File: config.mk
export PLATFORM = ihp-sg13g2
export DESIGN_NAME = mem_access_ctrl
export DESIGN_NICKNAME = d
export VERILOG_FILES = /design/src/rtl/mem_pkg.sv /design/src/rtl/load_extend.sv /design/src/rtl/mem_access_ctrl.sv
export SDC_FILE = /design/constraint.sdc
export NUM_CORES = 1
export LEC_CHECK = 0
export BUFFER_PORTS_ARGS = -buffer_cell sg13g2_buf_2
export CORE_MARGIN = 20
export CORE_UTILIZATION = 57
export DETAILED_ROUTE_END_ITERATION = 10
export PLACE_DENSITY = 0.95
export SKIP_LAST_GASP = 1
export SYNTH_ARGS = -nofsm -noshare
export SYNTH_HDL_FRONTEND = slang
export SYNTH_SLANG_ARGS = --single-unit
File: constraint.sdc
create_clock -name clk -period 2.05 [get_ports clk]
set_clock_uncertainty 0.05 [all_clocks]
set_input_delay 0.205 -clock clk [delete_from_list [all_inputs] [get_ports clk]]
set_output_delay 0.205 -clock clk [all_outputs]
set_load 0.05 [all_outputs]
File: src/rtl/mem_pkg.sv
// Shared encodings for the memory access controller: request ops, FSM states,
// default timeout, and the request legality rule.
package mem_pkg;

   localparam int MAX_WAIT_DEF = 15;

   typedef enum logic [2:0] {
      OP_WORD   = 3'b000,
      OP_BYTE_S = 3'b001,
      OP_HALF_S = 3'b010,
      OP_BYTE_U = 3'b011,
      OP_HALF_U = 3'b100
   } op_e;

   typedef enum logic [1:0] {
      ST_IDLE   = 2'b00,
      ST_ACCESS = 2'b01,
      ST_DONE   = 2'b10
   } state_e;

   // Unaligned word/half addresses and the unused op codes are both rejected.
   function automatic logic is_illegal(input logic [2:0] op, input logic [1:0] lo);
      logic bad;
      case (op_e'(op))
         OP_WORD:              bad = (lo != 2'b00);
         OP_HALF_S, OP_HALF_U: bad = lo[0];
         OP_BYTE_S, OP_BYTE_U: bad = 1'b0;
         default:              bad = 1'b1;
      endcase
      return bad;
   endfunction

endpackage

File: src/rtl/load_extend.sv
// Picks the addressed byte/half lane out of a memory word and sign- or
// zero-extends it according to the load op.
module load_extend
   import mem_pkg::*;
(
   input  logic [2:0]  op,
   input  logic [1:0]  lane,
   input  logic [31:0] data,
   output logic [31:0] ext
);

   logic [7:0]  byte_v;
   logic [15:0] half_v;

   always_comb begin
      byte_v = data[{lane, 3'b000} +: 8];
      half_v = lane[1] ? data[31:16] : data[15:0];
      case (op_e'(op))
         OP_BYTE_S: ext = {{24{byte_v[7]}}, byte_v};
         OP_BYTE_U: ext = {24'h0, byte_v};
         OP_HALF_S: ext = {{16{half_v[15]}}, half_v};
         OP_HALF_U: ext = {16'h0, half_v};
         default:   ext = data;
      endcase
   end

endmodule

File: src/rtl/mem_access_ctrl.sv
// MEM-stage load/store controller: accepts one request, holds the memory bus
// until ack or timeout, then reports a one-cycle completion.
//
// state  | meaning
// IDLE   | waiting for a legal request; misaligned ones are flagged and dropped
// ACCESS | mem_req held with stable bus fields until ack or wait timeout
// DONE   | one-cycle completion: rdata_valid, optional bus_err
module mem_access_ctrl
   import mem_pkg::*;
#(
   parameter int MAX_WAIT = MAX_WAIT_DEF
) (
   input  logic        clk,
   input  logic        reset,
   input  logic        req_valid,
   input  logic        req_write,
   input  logic [2:0]  req_op,
   input  logic [31:0] req_addr,
   input  logic [31:0] req_wdata,
   output logic        stall,
   output logic [31:0] rdata,
   output logic        rdata_valid,
   output logic        misalign,
   output logic        bus_err,
   output logic        mem_req,
   output logic        mem_we,
   output logic [3:0]  mem_be,
   output logic [31:0] mem_addr,
   output logic [31:0] mem_wdata,
   input  logic        mem_ack,
   input  logic [31:0] mem_rdata
);

   localparam int CW = $clog2(MAX_WAIT + 1);

   state_e        state, state_nxt;
   logic [CW-1:0] wait_cnt;
   logic [2:0]    op_q;
   logic [1:0]    lane_q;
   logic          timeout_q;
   logic          illegal;
   logic          accept;
   logic          ack_done;
   logic          timeout;
   logic [3:0]    be_nxt;
   logic [31:0]   wdata_nxt;
   logic [31:0]   load_val;

   assign illegal = is_illegal(req_op, req_addr[1:0]);

   always_ff @(posedge clk) begin
      if (reset) state <= ST_IDLE;
      else       state <= state_nxt;
   end

   always_comb begin
      state_nxt = state;
      accept    = 1'b0;
      ack_done  = 1'b0;
      timeout   = 1'b0;
      case (state)
         ST_IDLE: begin
            if (req_valid && !illegal) begin
               accept    = 1'b1;
               state_nxt = ST_ACCESS;
            end
         end
         ST_ACCESS: begin
            if (mem_ack) begin
               ack_done  = 1'b1;
               state_nxt = ST_DONE;
            end else if (wait_cnt == '0) begin
               timeout   = 1'b1;
               state_nxt = ST_DONE;
            end
         end
         ST_DONE: state_nxt = ST_IDLE;
         default: state_nxt = ST_IDLE;
      endcase
   end

   always_comb begin
      stall       = accept || (state == ST_ACCESS);
      misalign    = (state == ST_IDLE) && req_valid && illegal;
      rdata_valid = (state == ST_DONE);
      bus_err     = (state == ST_DONE) && timeout_q;
   end

   // Store lane steering; loads always read the full word.
   always_comb begin
      be_nxt    = 4'b1111;
      wdata_nxt = req_wdata;
      if (req_write) begin
         case (op_e'(req_op))
            OP_BYTE_S, OP_BYTE_U: begin
               be_nxt    = 4'b0001 << req_addr[1:0];
               wdata_nxt = {4{req_wdata[7:0]}};
            end
            OP_HALF_S, OP_HALF_U: begin
               be_nxt    = req_addr[1] ? 4'b1100 : 4'b0011;
               wdata_nxt = {2{req_wdata[15:0]}};
            end
            default: ;
         endcase
      end
   end

   load_extend u_load_extend (
      .op   (op_q),
      .lane (lane_q),
      .data (mem_rdata),
      .ext  (load_val)
   );

   always_ff @(posedge clk) begin
      if (reset) begin
         wait_cnt  <= '0;
         op_q      <= '0;
         lane_q    <= '0;
         timeout_q <= 1'b0;
         rdata     <= '0;
         mem_req   <= 1'b0;
         mem_we    <= 1'b0;
         mem_be    <= '0;
         mem_addr  <= '0;
         mem_wdata <= '0;
      end else begin
         if (accept) begin
            wait_cnt  <= CW'(MAX_WAIT - 1);
            op_q      <= req_op;
            lane_q    <= req_addr[1:0];
            timeout_q <= 1'b0;
            mem_req   <= 1'b1;
            mem_we    <= req_write;
            mem_be    <= be_nxt;
            mem_addr  <= {req_addr[31:2], 2'b00};
            mem_wdata <= wdata_nxt;
         end
         if (ack_done) begin
            mem_req <= 1'b0;
            rdata   <= mem_we ? 32'h0 : load_val;
         end else if (timeout) begin
            mem_req   <= 1'b0;
            rdata     <= 32'h0;
            timeout_q <= 1'b1;
         end else if (state == ST_ACCESS) begin
            wait_cnt <= wait_cnt - 1'b1;
         end
      end
   end

endmodule
# ---- Word-level counts from Yosys, hierarchy flattened
# Index checks and enable logic that the tools add are counted.
# Widths: inputs -> output; s select.
dict set report totals {
  out_inout_bits 106
  mem_bits_rw 0
  reg_bits 112
  latch_bits 0
  memories 0
  inputBits 104
  word_cells 70
  mem_bits_ro 0
}
dict set report classes {
  n_bitwise 0
  add_sub_neg 1
  reduce_logical 15
  muxes 29
  n_lt_le_gt_ge 0
  eq_ne 12
  div 0
  mul 0
  shift 2
}
# op n
set ops {}
lappend ops {{$mux 32} 4}
lappend ops {{$pmux 32 s4} 1}
lappend ops {{$pmux 32 s2} 1}
lappend ops {{$shiftx 32x6->8} 1}
lappend ops {{$mux 4} 6}
lappend ops {{$mux 16} 1}
lappend ops {{$eq 3x2->1 const B} 4}
lappend ops {{$mux 1} 10}
lappend ops {{$pmux 4 s2} 1}
lappend ops {{$eq 3x1->1 const B} 2}
lappend ops {{$eq 3x3->1 const B} 2}
lappend ops {{$mux 2} 3}
lappend ops {{$logic_and 1x1->1} 4}
lappend ops {{$logic_not 4->1} 1}
lappend ops {{$pmux 2 s2} 1}
lappend ops {{$reduce_bool 2->1} 2}
lappend ops {{$reduce_or 2->1} 2}
lappend ops {{$shl 1x2->4 const A} 1}
lappend ops {{$sub 4x1->4 const B} 1}
lappend ops {{$logic_not 3->1} 1}
lappend ops {{$ne 3x3->1 const B} 1}
lappend ops {{$pmux 1 s3} 1}
lappend ops {{$reduce_or 3->1} 1}
lappend ops {{$eq 2x1->1 const B} 1}
lappend ops {{other kinds (6)} 6}

# ---- Longest topological paths before layout
# Gate-level depths: netlist of run 1.
dict set report logic_depth {
  ltp_word 11
  mapped_depth 8
  mapped_depth_nobuf 5
}

# ---- Modules after synthesis
# Synthesis of run 1 repeated with hierarchy kept, for this count alone.
dict set report unflattened {
  cells_unflattened 701
  area_unflattened_um2 11122.0
}
# mod instances cells_each seq_area_each_um2 area_each_um2
set modules_own_cells {}
lappend modules_own_cells {mem_access_ctrl 1 539 5486.7 9462.4}
lappend modules_own_cells {load_extend 1 162 0.0 1659.7}

# ---- Least setup slack after synthesis of run 1
# OpenSTA, ideal clock, no wires.
dict set report synth_timing {
  kind {input-to-output}
  start {in req_op[1]}
  end {out stall}
  path_slack_ns 0.885
  path_buffers 2
  required_ns 1.795
  t_arrival_ns 0.910
  stages 6
  path_cell_list {nor2_1 a21oi_1 o21ai_1 buf_4 buf_8 nand2_1}
}
dict set report synth_via {
  elab_chain_len 8
  word_cells_on_any_way 13
  classes_between {eq/ne (4); mux (3); reduce/logical (6)}
}
# element line
set synth_rtl {}
lappend synth_rtl {{start: declaration} mem_access_ctrl.sv:17} ;# input logic [2:0] req_op,
lappend synth_rtl {{$eq 3x1->1, or another cell as far along} mem_pkg.sv:24} ;# case (op_e'(op))
lappend synth_rtl {{$reduce_or 2->1} mem_pkg.sv:24}
lappend synth_rtl {{$pmux 1 s3 *} mem_pkg.sv:24}
lappend synth_rtl {{$logic_not 1->1 *} mem_access_ctrl.sv:63} ;# if (req_valid && !illegal) begin
lappend synth_rtl {{$logic_and 1x1->1 *} mem_access_ctrl.sv:63}
lappend synth_rtl {{$mux 1 *} mem_access_ctrl.sv:63}
lappend synth_rtl {{$mux 1 *} mem_access_ctrl.sv:61} ;# case (state)
lappend synth_rtl {{$logic_or 1x1->1 *} mem_access_ctrl.sv:83} ;# stall = accept || (state == ST_ACCESS);
lappend synth_rtl {{end: declaration} mem_access_ctrl.sv:20} ;# output logic stall,
# Mark *: on every way between the ends. The rest lies on a longest branch, timed or not.

==> flow_metrics.py, run 1 <==
metrics = {
    "outcome": {
        "outcome": "complete, but fails checks",
        "violations": "fanout limit",
    },
    "routing": {
        "vias": 5983,
        "wl_um": 28700,
        "dr.pass1.iters": 4,
        "post_drt_wl_per_cell_um": 27.8,
        "post-route-drc-count": 0,
        "first_iter_violations": 435,
        "via_per_inst": 5.81,
        "drtAntennaViolNets": 0,
    },
    "floorplan": {
        "die_w_um": 179,
        "start_util_pct": 58.6,
        "die_y_um": 179,
        "num_rows": 36,
        "top_level_ports": 210,
        "nWellTaps": 0,
        "core_mm2": 0.0189,
        "fp.dieArea_mm2": 0.0322,
    },
    "cts": {
        "cts_resized": 0,
        "cts_tree": "done",
        "clock-sinks": 112,
        "clkTransAtPathRegs_ns": 0.03,
        "ctsLongestPathBuffers": 2,
        "post-cts-setup-buffers": 0,
        "worstSkewPairLatency_ns": 0.30,
        "numCtsBuffers": 17,
        "root_buffer": "buf_8",
        "htree_levels": 4,
    },
    "power_and_ir_drop": {
        "p_per_area_mw_per_mm2": 396,
        "p_sw_mw": 1.14,
        "power_frac_comb_pct": 12.8,
        "power.leakage_nw": 395,
        "p_clk_share_pct": 31.6,
        "p_sw_share_pct": 20.3,
        "peakVddDrop_v": 0.00911,
        "pwr-share-seq_pct": 55.6,
        "p_int_mw": 4.50,
    },
    "placement": {
        "io_buffers": 207,
        "place_congestion": 0.608,
        "placedCellCount": 1012,
        "dp_hpwl_um": 22200,
    },
    "sta": {
        "setup_viol": 0,
        "slew_headroom_pct": 78.8,
        "min_period_ns": 1.73,
        "worst_pin_slew_ns": 0.531,
        "hold_ws_ns": 0.0274,
        "drv_slew": 0,
        "hold_viol": 0,
        "drv_fanout": 1,
        "setup_tns_ns": 0,
        "fmax_ghz": 0.579,
        "fin_crit_sh_pct": 84.3,
        "rsz0062_at_grt": "false",
    },
    "layout": {
        "layout-drive-gt1-share_pct": 25.4,
        "areaGrowthSynthToFinish_pct": 29.0,
        "nets": 1136,
        "antennaDiodeCount": 0,
        "fin_cells": 1030,
    },
    "critical_path": {
        "worstPathArrival_ns": 1.83,
        "worstSetupPathType": "input pin to flop",
        "end_kind": "flop",
        "critPathMaxFanout": 8,
        "worstRegToRegCells": 5,
        "startpoint_type": "input pin",
        "crit_required_ns": 2.15,
    },
    "yosys": {
        "synth.cell_area_mm2": 0.0111,
        "yosys_register_bits": 112,
        "syn_inst": 673,
        "synth_flop_cell": "dfrbpq_1",
        "ys_seq_area_share_pct": 49.6,
        "avgSynthCellArea_um2": 16.4,
        "synth_warnings": 1,
        "synthDistinctLibCells": 35,
    },
    "flow_run": {
        "maxCapViolCount": 0,
    },
    "global_routing": {
        "grt_pass1_wl_um": 42100,
        "grt.total_usage_pct": 11.8,
        "grt-ovfl-total": 0,
        "grt_start_max_net_pins": 17,
        "grt_pass1_vias": 5821,
        "antenna_found_initial": 0,
    },
    "hold_path": {
        "hold_class": "input pin to flop",
        "holdPathStages": 3,
    },
}
[cell usage after synthesis (all sizes together) (2+ instances only)]
cell type	n	area (um2)
o21ai	56	508
a21o	6	76.2
a22oi	24	260
nand3	61	553
a21oi	67	668
nand2b	3	27.2
nor2	50	367
nor2b	15	140
a221oi	4	58.1
nor3	22	258
buf	62	878
nor4	2	32.7
and2	5	45.4
inv	11	59.9
or3	2	25.4
nand3b	17	216
mux2	18	327
nand2	129	973
and3	2	25.4
dfrbpq	112	5490
[sequential cells by signal, indices dropped and copies added (netlist names)]
signal / flops
mem_addr: 30
mem_we: 1
wait_cnt: 4
state: 2
mem_req: 1
mem_be: 4
lane_q: 2
rdata: 32
timeout_q: 1
op_q: 3
mem_wdata: 32
[routing by layer]
metal   track usage (%)  wire length (um)  share of wire, %
Metal2             30.9             15000                52
Metal3             17.6             12400                43
Metal4           0.0855              1250               4.3
Metal5                0                18             0.063
[per-stage QoR]
step / setup slack, ns / area [um2] / utilization, % / total power, mW
2_1_floorplan: 0.885 / 11900 / - / 3.66
3_3_place_gp: 0.500 / 13500 / 71.5 / 3.84
3_5_place_dp: 0.364 / 13500 / 71.6 / 3.86
4_1_cts: 0.374 / 14300 / 75.6 / 5.66
5_1_grt: 0.270 / 14300 / 75.6 / 5.80
6_report: 0.322 / 14300 / 75.6 / 5.65
[what timing repair did]
item | 4_1_cts | 5_1_grt
hold endpoints to repair | 3 | 0
hold buffers | 1 | 0
endpoints found under the setup margin | 0 | 0
[final cells by class]
cell class	instances	area, um2
sequential	112	5490
fill	783	4600
inverter	11	59.9
clock buffer	17	749
tie	114	827
timing repair buffer	290	2530
multi-input combinational	486	4620
[layout by cell type (no fill, tap or decap), types with 14 or more instances in the layout]
master,n
buf_16,16
nand3_1,61
mux2_1,18
dfrbpq_1,112
buf_2,211
a22oi_1,24
nor2b_1,14
nand3b_1,17
nand2_1,119
a21oi_1,56
nor2_1,49
tiehi,112
o21ai_1,56
nor3_1,14
buf_1,76
[power by group through the flow]
| stage | clock network (mW) | registers [mW] | logic (mW) |
|---|---|---|---|
| 2_1_floorplan | 0 | 3.31 | 0.351 |
| 3_3_place_gp | 0 | 3.16 | 0.681 |
| 4_1_cts | 1.81 | 3.14 | 0.710 |
| 3_5_place_dp | 0 | 3.17 | 0.697 |
| 5_1_grt | 1.88 | 3.15 | 0.773 |
| 6_report | 1.78 | 3.14 | 0.724 |
[cells by family after synthesis]
kind of cell | Yosys count | share of synthesized area (%)
xor+xnor | 1 | 0.131
simple gates | 309 | 24.2
mux | 19 | 3.30
flops | 112 | 49.6
buf+inv | 73 | 8.48
other cells | 2 | 0.131
compound gates | 157 | 14.2
[critical path, stage by stage]
cell,delay (ns)
dlygate4sd3_1,0.36
buf_2,0.10
nor2_1,0.07
nand3_1,0.36
a221oi_1,0.50
a22oi_1,0.16
o21ai_1,0.06
[worst paths after layout]
path,startpoint,to,slack (ns)
min reg2reg,rdata[27],rdata[27],0.23
max reg2reg,state[0],rdata[14],0.42
max,reset,rdata[14],0.32
min,req_addr[3],mem_addr[3],0.03
(Power assumes the default switching activity.)
==> run 2: changes to the inputs <==
- CORE_UTILIZATION: 57 -> 48
- PLACE_DENSITY: 0.95 -> 0.86
- clock period: 2.05 -> 1.53 ns (I/O delays scaled with it)
==> run 2 against run 1 <==
The run still ends with fanout limit unresolved; combinational power rose by 46%; final cell count rose by 4.9%; wire length rose by 6.6%; die area rose by 14%; total power rose by 35%; via count rose by 5.2%; count of clock-buffer cells in the layout did not move; sequential power rose by 34%; sequential share of layout area fell by 2.2 points; final area rose by 6.1%; critical endpoint is now rdata[8]; highest routed layer unchanged.
==> flow_metrics.py, run 2 (same netlist as run 1, synthesis figures left out) <==
metrics = {
    "sta": {
        "fin_crit_sh_pct": 94.3,
        "drv_fanout": 1,
        "fmax_ghz": 0.693,
        "setup_tns_ns": 0,
        "drv_slew": 0,
        "setup_viol": 0,
        "rsz0062_at_grt": "true",
        "worst_pin_slew_ns": 0.515,
        "min_period_ns": 1.44,
        "hold_viol": 0,
        "slew_headroom_pct": 79.5,
    },
    "critical_path": {
        "r2r_slack_ns": 0.11,
        "cp_top_family": "compound AO/OA/AOI/OAI gates",
        "crit_required_ns": 1.64,
        "worstPathArrival_ns": 1.56,
        "path_buf_inv": 2,
        "worstSetupPathType": "input pin to flop",
        "cpMaxStageDelayCell": "a221oi_1",
        "critPathMaxFanout": 7,
        "startpoint_type": "input pin",
        "slowest_delay_ns": 0.41,
        "critical_path.cell_chain": "dlygate4sd3_1, buf_2, nor2_1, nand3_1, a221oi_1, a22oi_1, o21ai_1",
        "end_kind": "flop",
    },
    "global_routing": {
        "grt_pass1_wl_um": 45200,
        "antenna_found_initial": 0,
        "grt.total_usage_pct": 11.0,
        "grt-ovfl-total": 0,
        "grt_pass1_vias": 6222,
        "grt_start_max_net_pins": 17,
    },
    "layout": {
        "final_cell_mix": "buf_2 (217), nand2_1 (119), dfrbpq_1 (112), tiehi (112), buf_1 (66)",
        "antennaDiodeCount": 0,
        "nets": 1186,
        "multi_input_area_mm2": 0.00463,
        "layout.cells.most_common": "buf_2",
        "seqCellArea_mm2": 0.00549,
        "n_fill_cell": 997,
        "top_regs": "mem_wdata (32), rdata (32), mem_addr (30)",
        "areaGrowthSynthToFinish_pct": 36.9,
        "layout-drive-gt1-share_pct": 25.1,
    },
    "cts": {
        "worstSkewPairLatency_ns": 0.30,
        "clock-sinks": 112,
        "ctsLongestPathBuffers": 2,
        "clkTransAtPathRegs_ns": 0.03,
        "root_buffer": "buf_8",
        "htree_levels": 4,
        "numCtsBuffers": 17,
        "cts_tree": "done",
    },
    "outcome": {
        "violations": "fanout limit",
        "outcome": "complete, but fails checks",
    },
    "floorplan": {
        "fp.dieArea_mm2": 0.0368,
        "start_util_pct": 49.6,
        "num_rows": 39,
        "core_mm2": 0.0223,
        "die_y_um": 192,
        "top_level_ports": 210,
        "die_w_um": 192,
        "nWellTaps": 0,
    },
    "routing": {
        "metal3WireLength_um": 12700,
        "wl_metal2_um": 16100,
        "first_iter_violations": 556,
        "wl_um": 30600,
        "metal4_length_um": 1730,
        "via_per_inst": 5.83,
        "dr.pass1.iters": 5,
        "post-route-drc-count": 0,
        "post_drt_wl_per_cell_um": 28.3,
        "drtAntennaViolNets": 0,
        "vias": 6294,
    },
    "power_and_ir_drop": {
        "finalPower_mw": 7.65,
        "p_sw_mw": 1.54,
        "p_sw_share_pct": 20.1,
        "p_int_mw": 6.11,
        "p_clk_share_pct": 31.2,
        "power_frac_comb_pct": 13.8,
        "p_per_area_mw_per_mm2": 505,
        "power.leakage_nw": 571,
        "peakVddDrop_v": 0.0149,
        "pwr-share-seq_pct": 55.0,
    },
    "placement": {
        "dp_hpwl_um": 22000,
        "io_buffers": 207,
        "place_congestion": 0.606,
    },
    "hold_path": {
        "hold_class": "input pin to flop",
    },
    "flow_run": {
        "maxCapViolCount": 0,
    },
}
-- run 2: cell count changes in the layout (fill, tap and decap cells not counted), sizes merged --
cell | before | now
buf | 306 | 303
dlygate4sd3 | 1 | 54
-- run 2: stage by stage --
stage	instance area (um2)	utilization [%]	setup slack [ns]	instances	hold WS, ns
global placement	13500	60.6	0.173	1008	0.224
floorplan	11900	-	0.421	785	0.209
detailed placement	13500	60.6	0.0932	1008	0.226
global route	15100	67.9	-0.0101	1080	0.000860
CTS	15100	67.8	0.00766	1078	0.00140
finish	15100	67.9	0.0876	1080	0.0125
-- run 2: worst reg2reg max path: cells and delay by family (launching register included) --
| family | cells | stage delay, ns |
|---|---|---|
| compound gates | 3 | 0.66 |
| flops | 1 | 0.21 |
| simple gates | 2 | 0.38 |
-- run 2: repair_timing --
action                                  CTS  global route
setup buffers                             0             1
gates resized for setup                   0             2
endpoints found under the setup margin    0            12
endpoints found under the hold margin    53             1
hold buffers                             53             1
-- run 2: worst paths after layout --
| path | start | endpoint | cells past startpoint |
|---|---|---|---|
| worst max-delay path | reset | rdata[8] | 7 |
| worst min-delay path | req_wdata[30] | mem_wdata[30] | 3 |
| worst max register to register | state[0] | rdata[8] | 5 |
| worst min register to register | rdata[18] | rdata[18] | 2 |
-- run 2: power groups by stage --
stage	registers [mW]	clock network, mW	logic [mW]
2_1_floorplan	4.43	0	0.470
3_3_place_gp	4.24	0	0.913
3_5_place_dp	4.24	0	0.929
4_1_cts	4.21	2.41	1.02
5_1_grt	4.22	2.51	1.13
6_report	4.21	2.39	1.06
-- run 2: area by class of cell --
| class | count | share of cell area [%] |
|---|---|---|
| flip-flops and latches | 112 | 36.2 |
| tie cells | 114 | 5.46 |
| multi-input cells | 486 | 30.6 |
| clock buffers | 17 | 4.95 |
| repair buffers | 340 | 22.4 |
| inverters | 11 | 0.395 |
-- run 2: routing by layer --
metal   global-route usage [%]  vias to the layer above  share of wire (%)
Metal1                       -                     3103                  -
Metal2                    28.9                     2894                 53
Metal3                    15.9                      293                 42
Metal4                   0.600                        4                5.6
Metal5                       0                        -              0.079
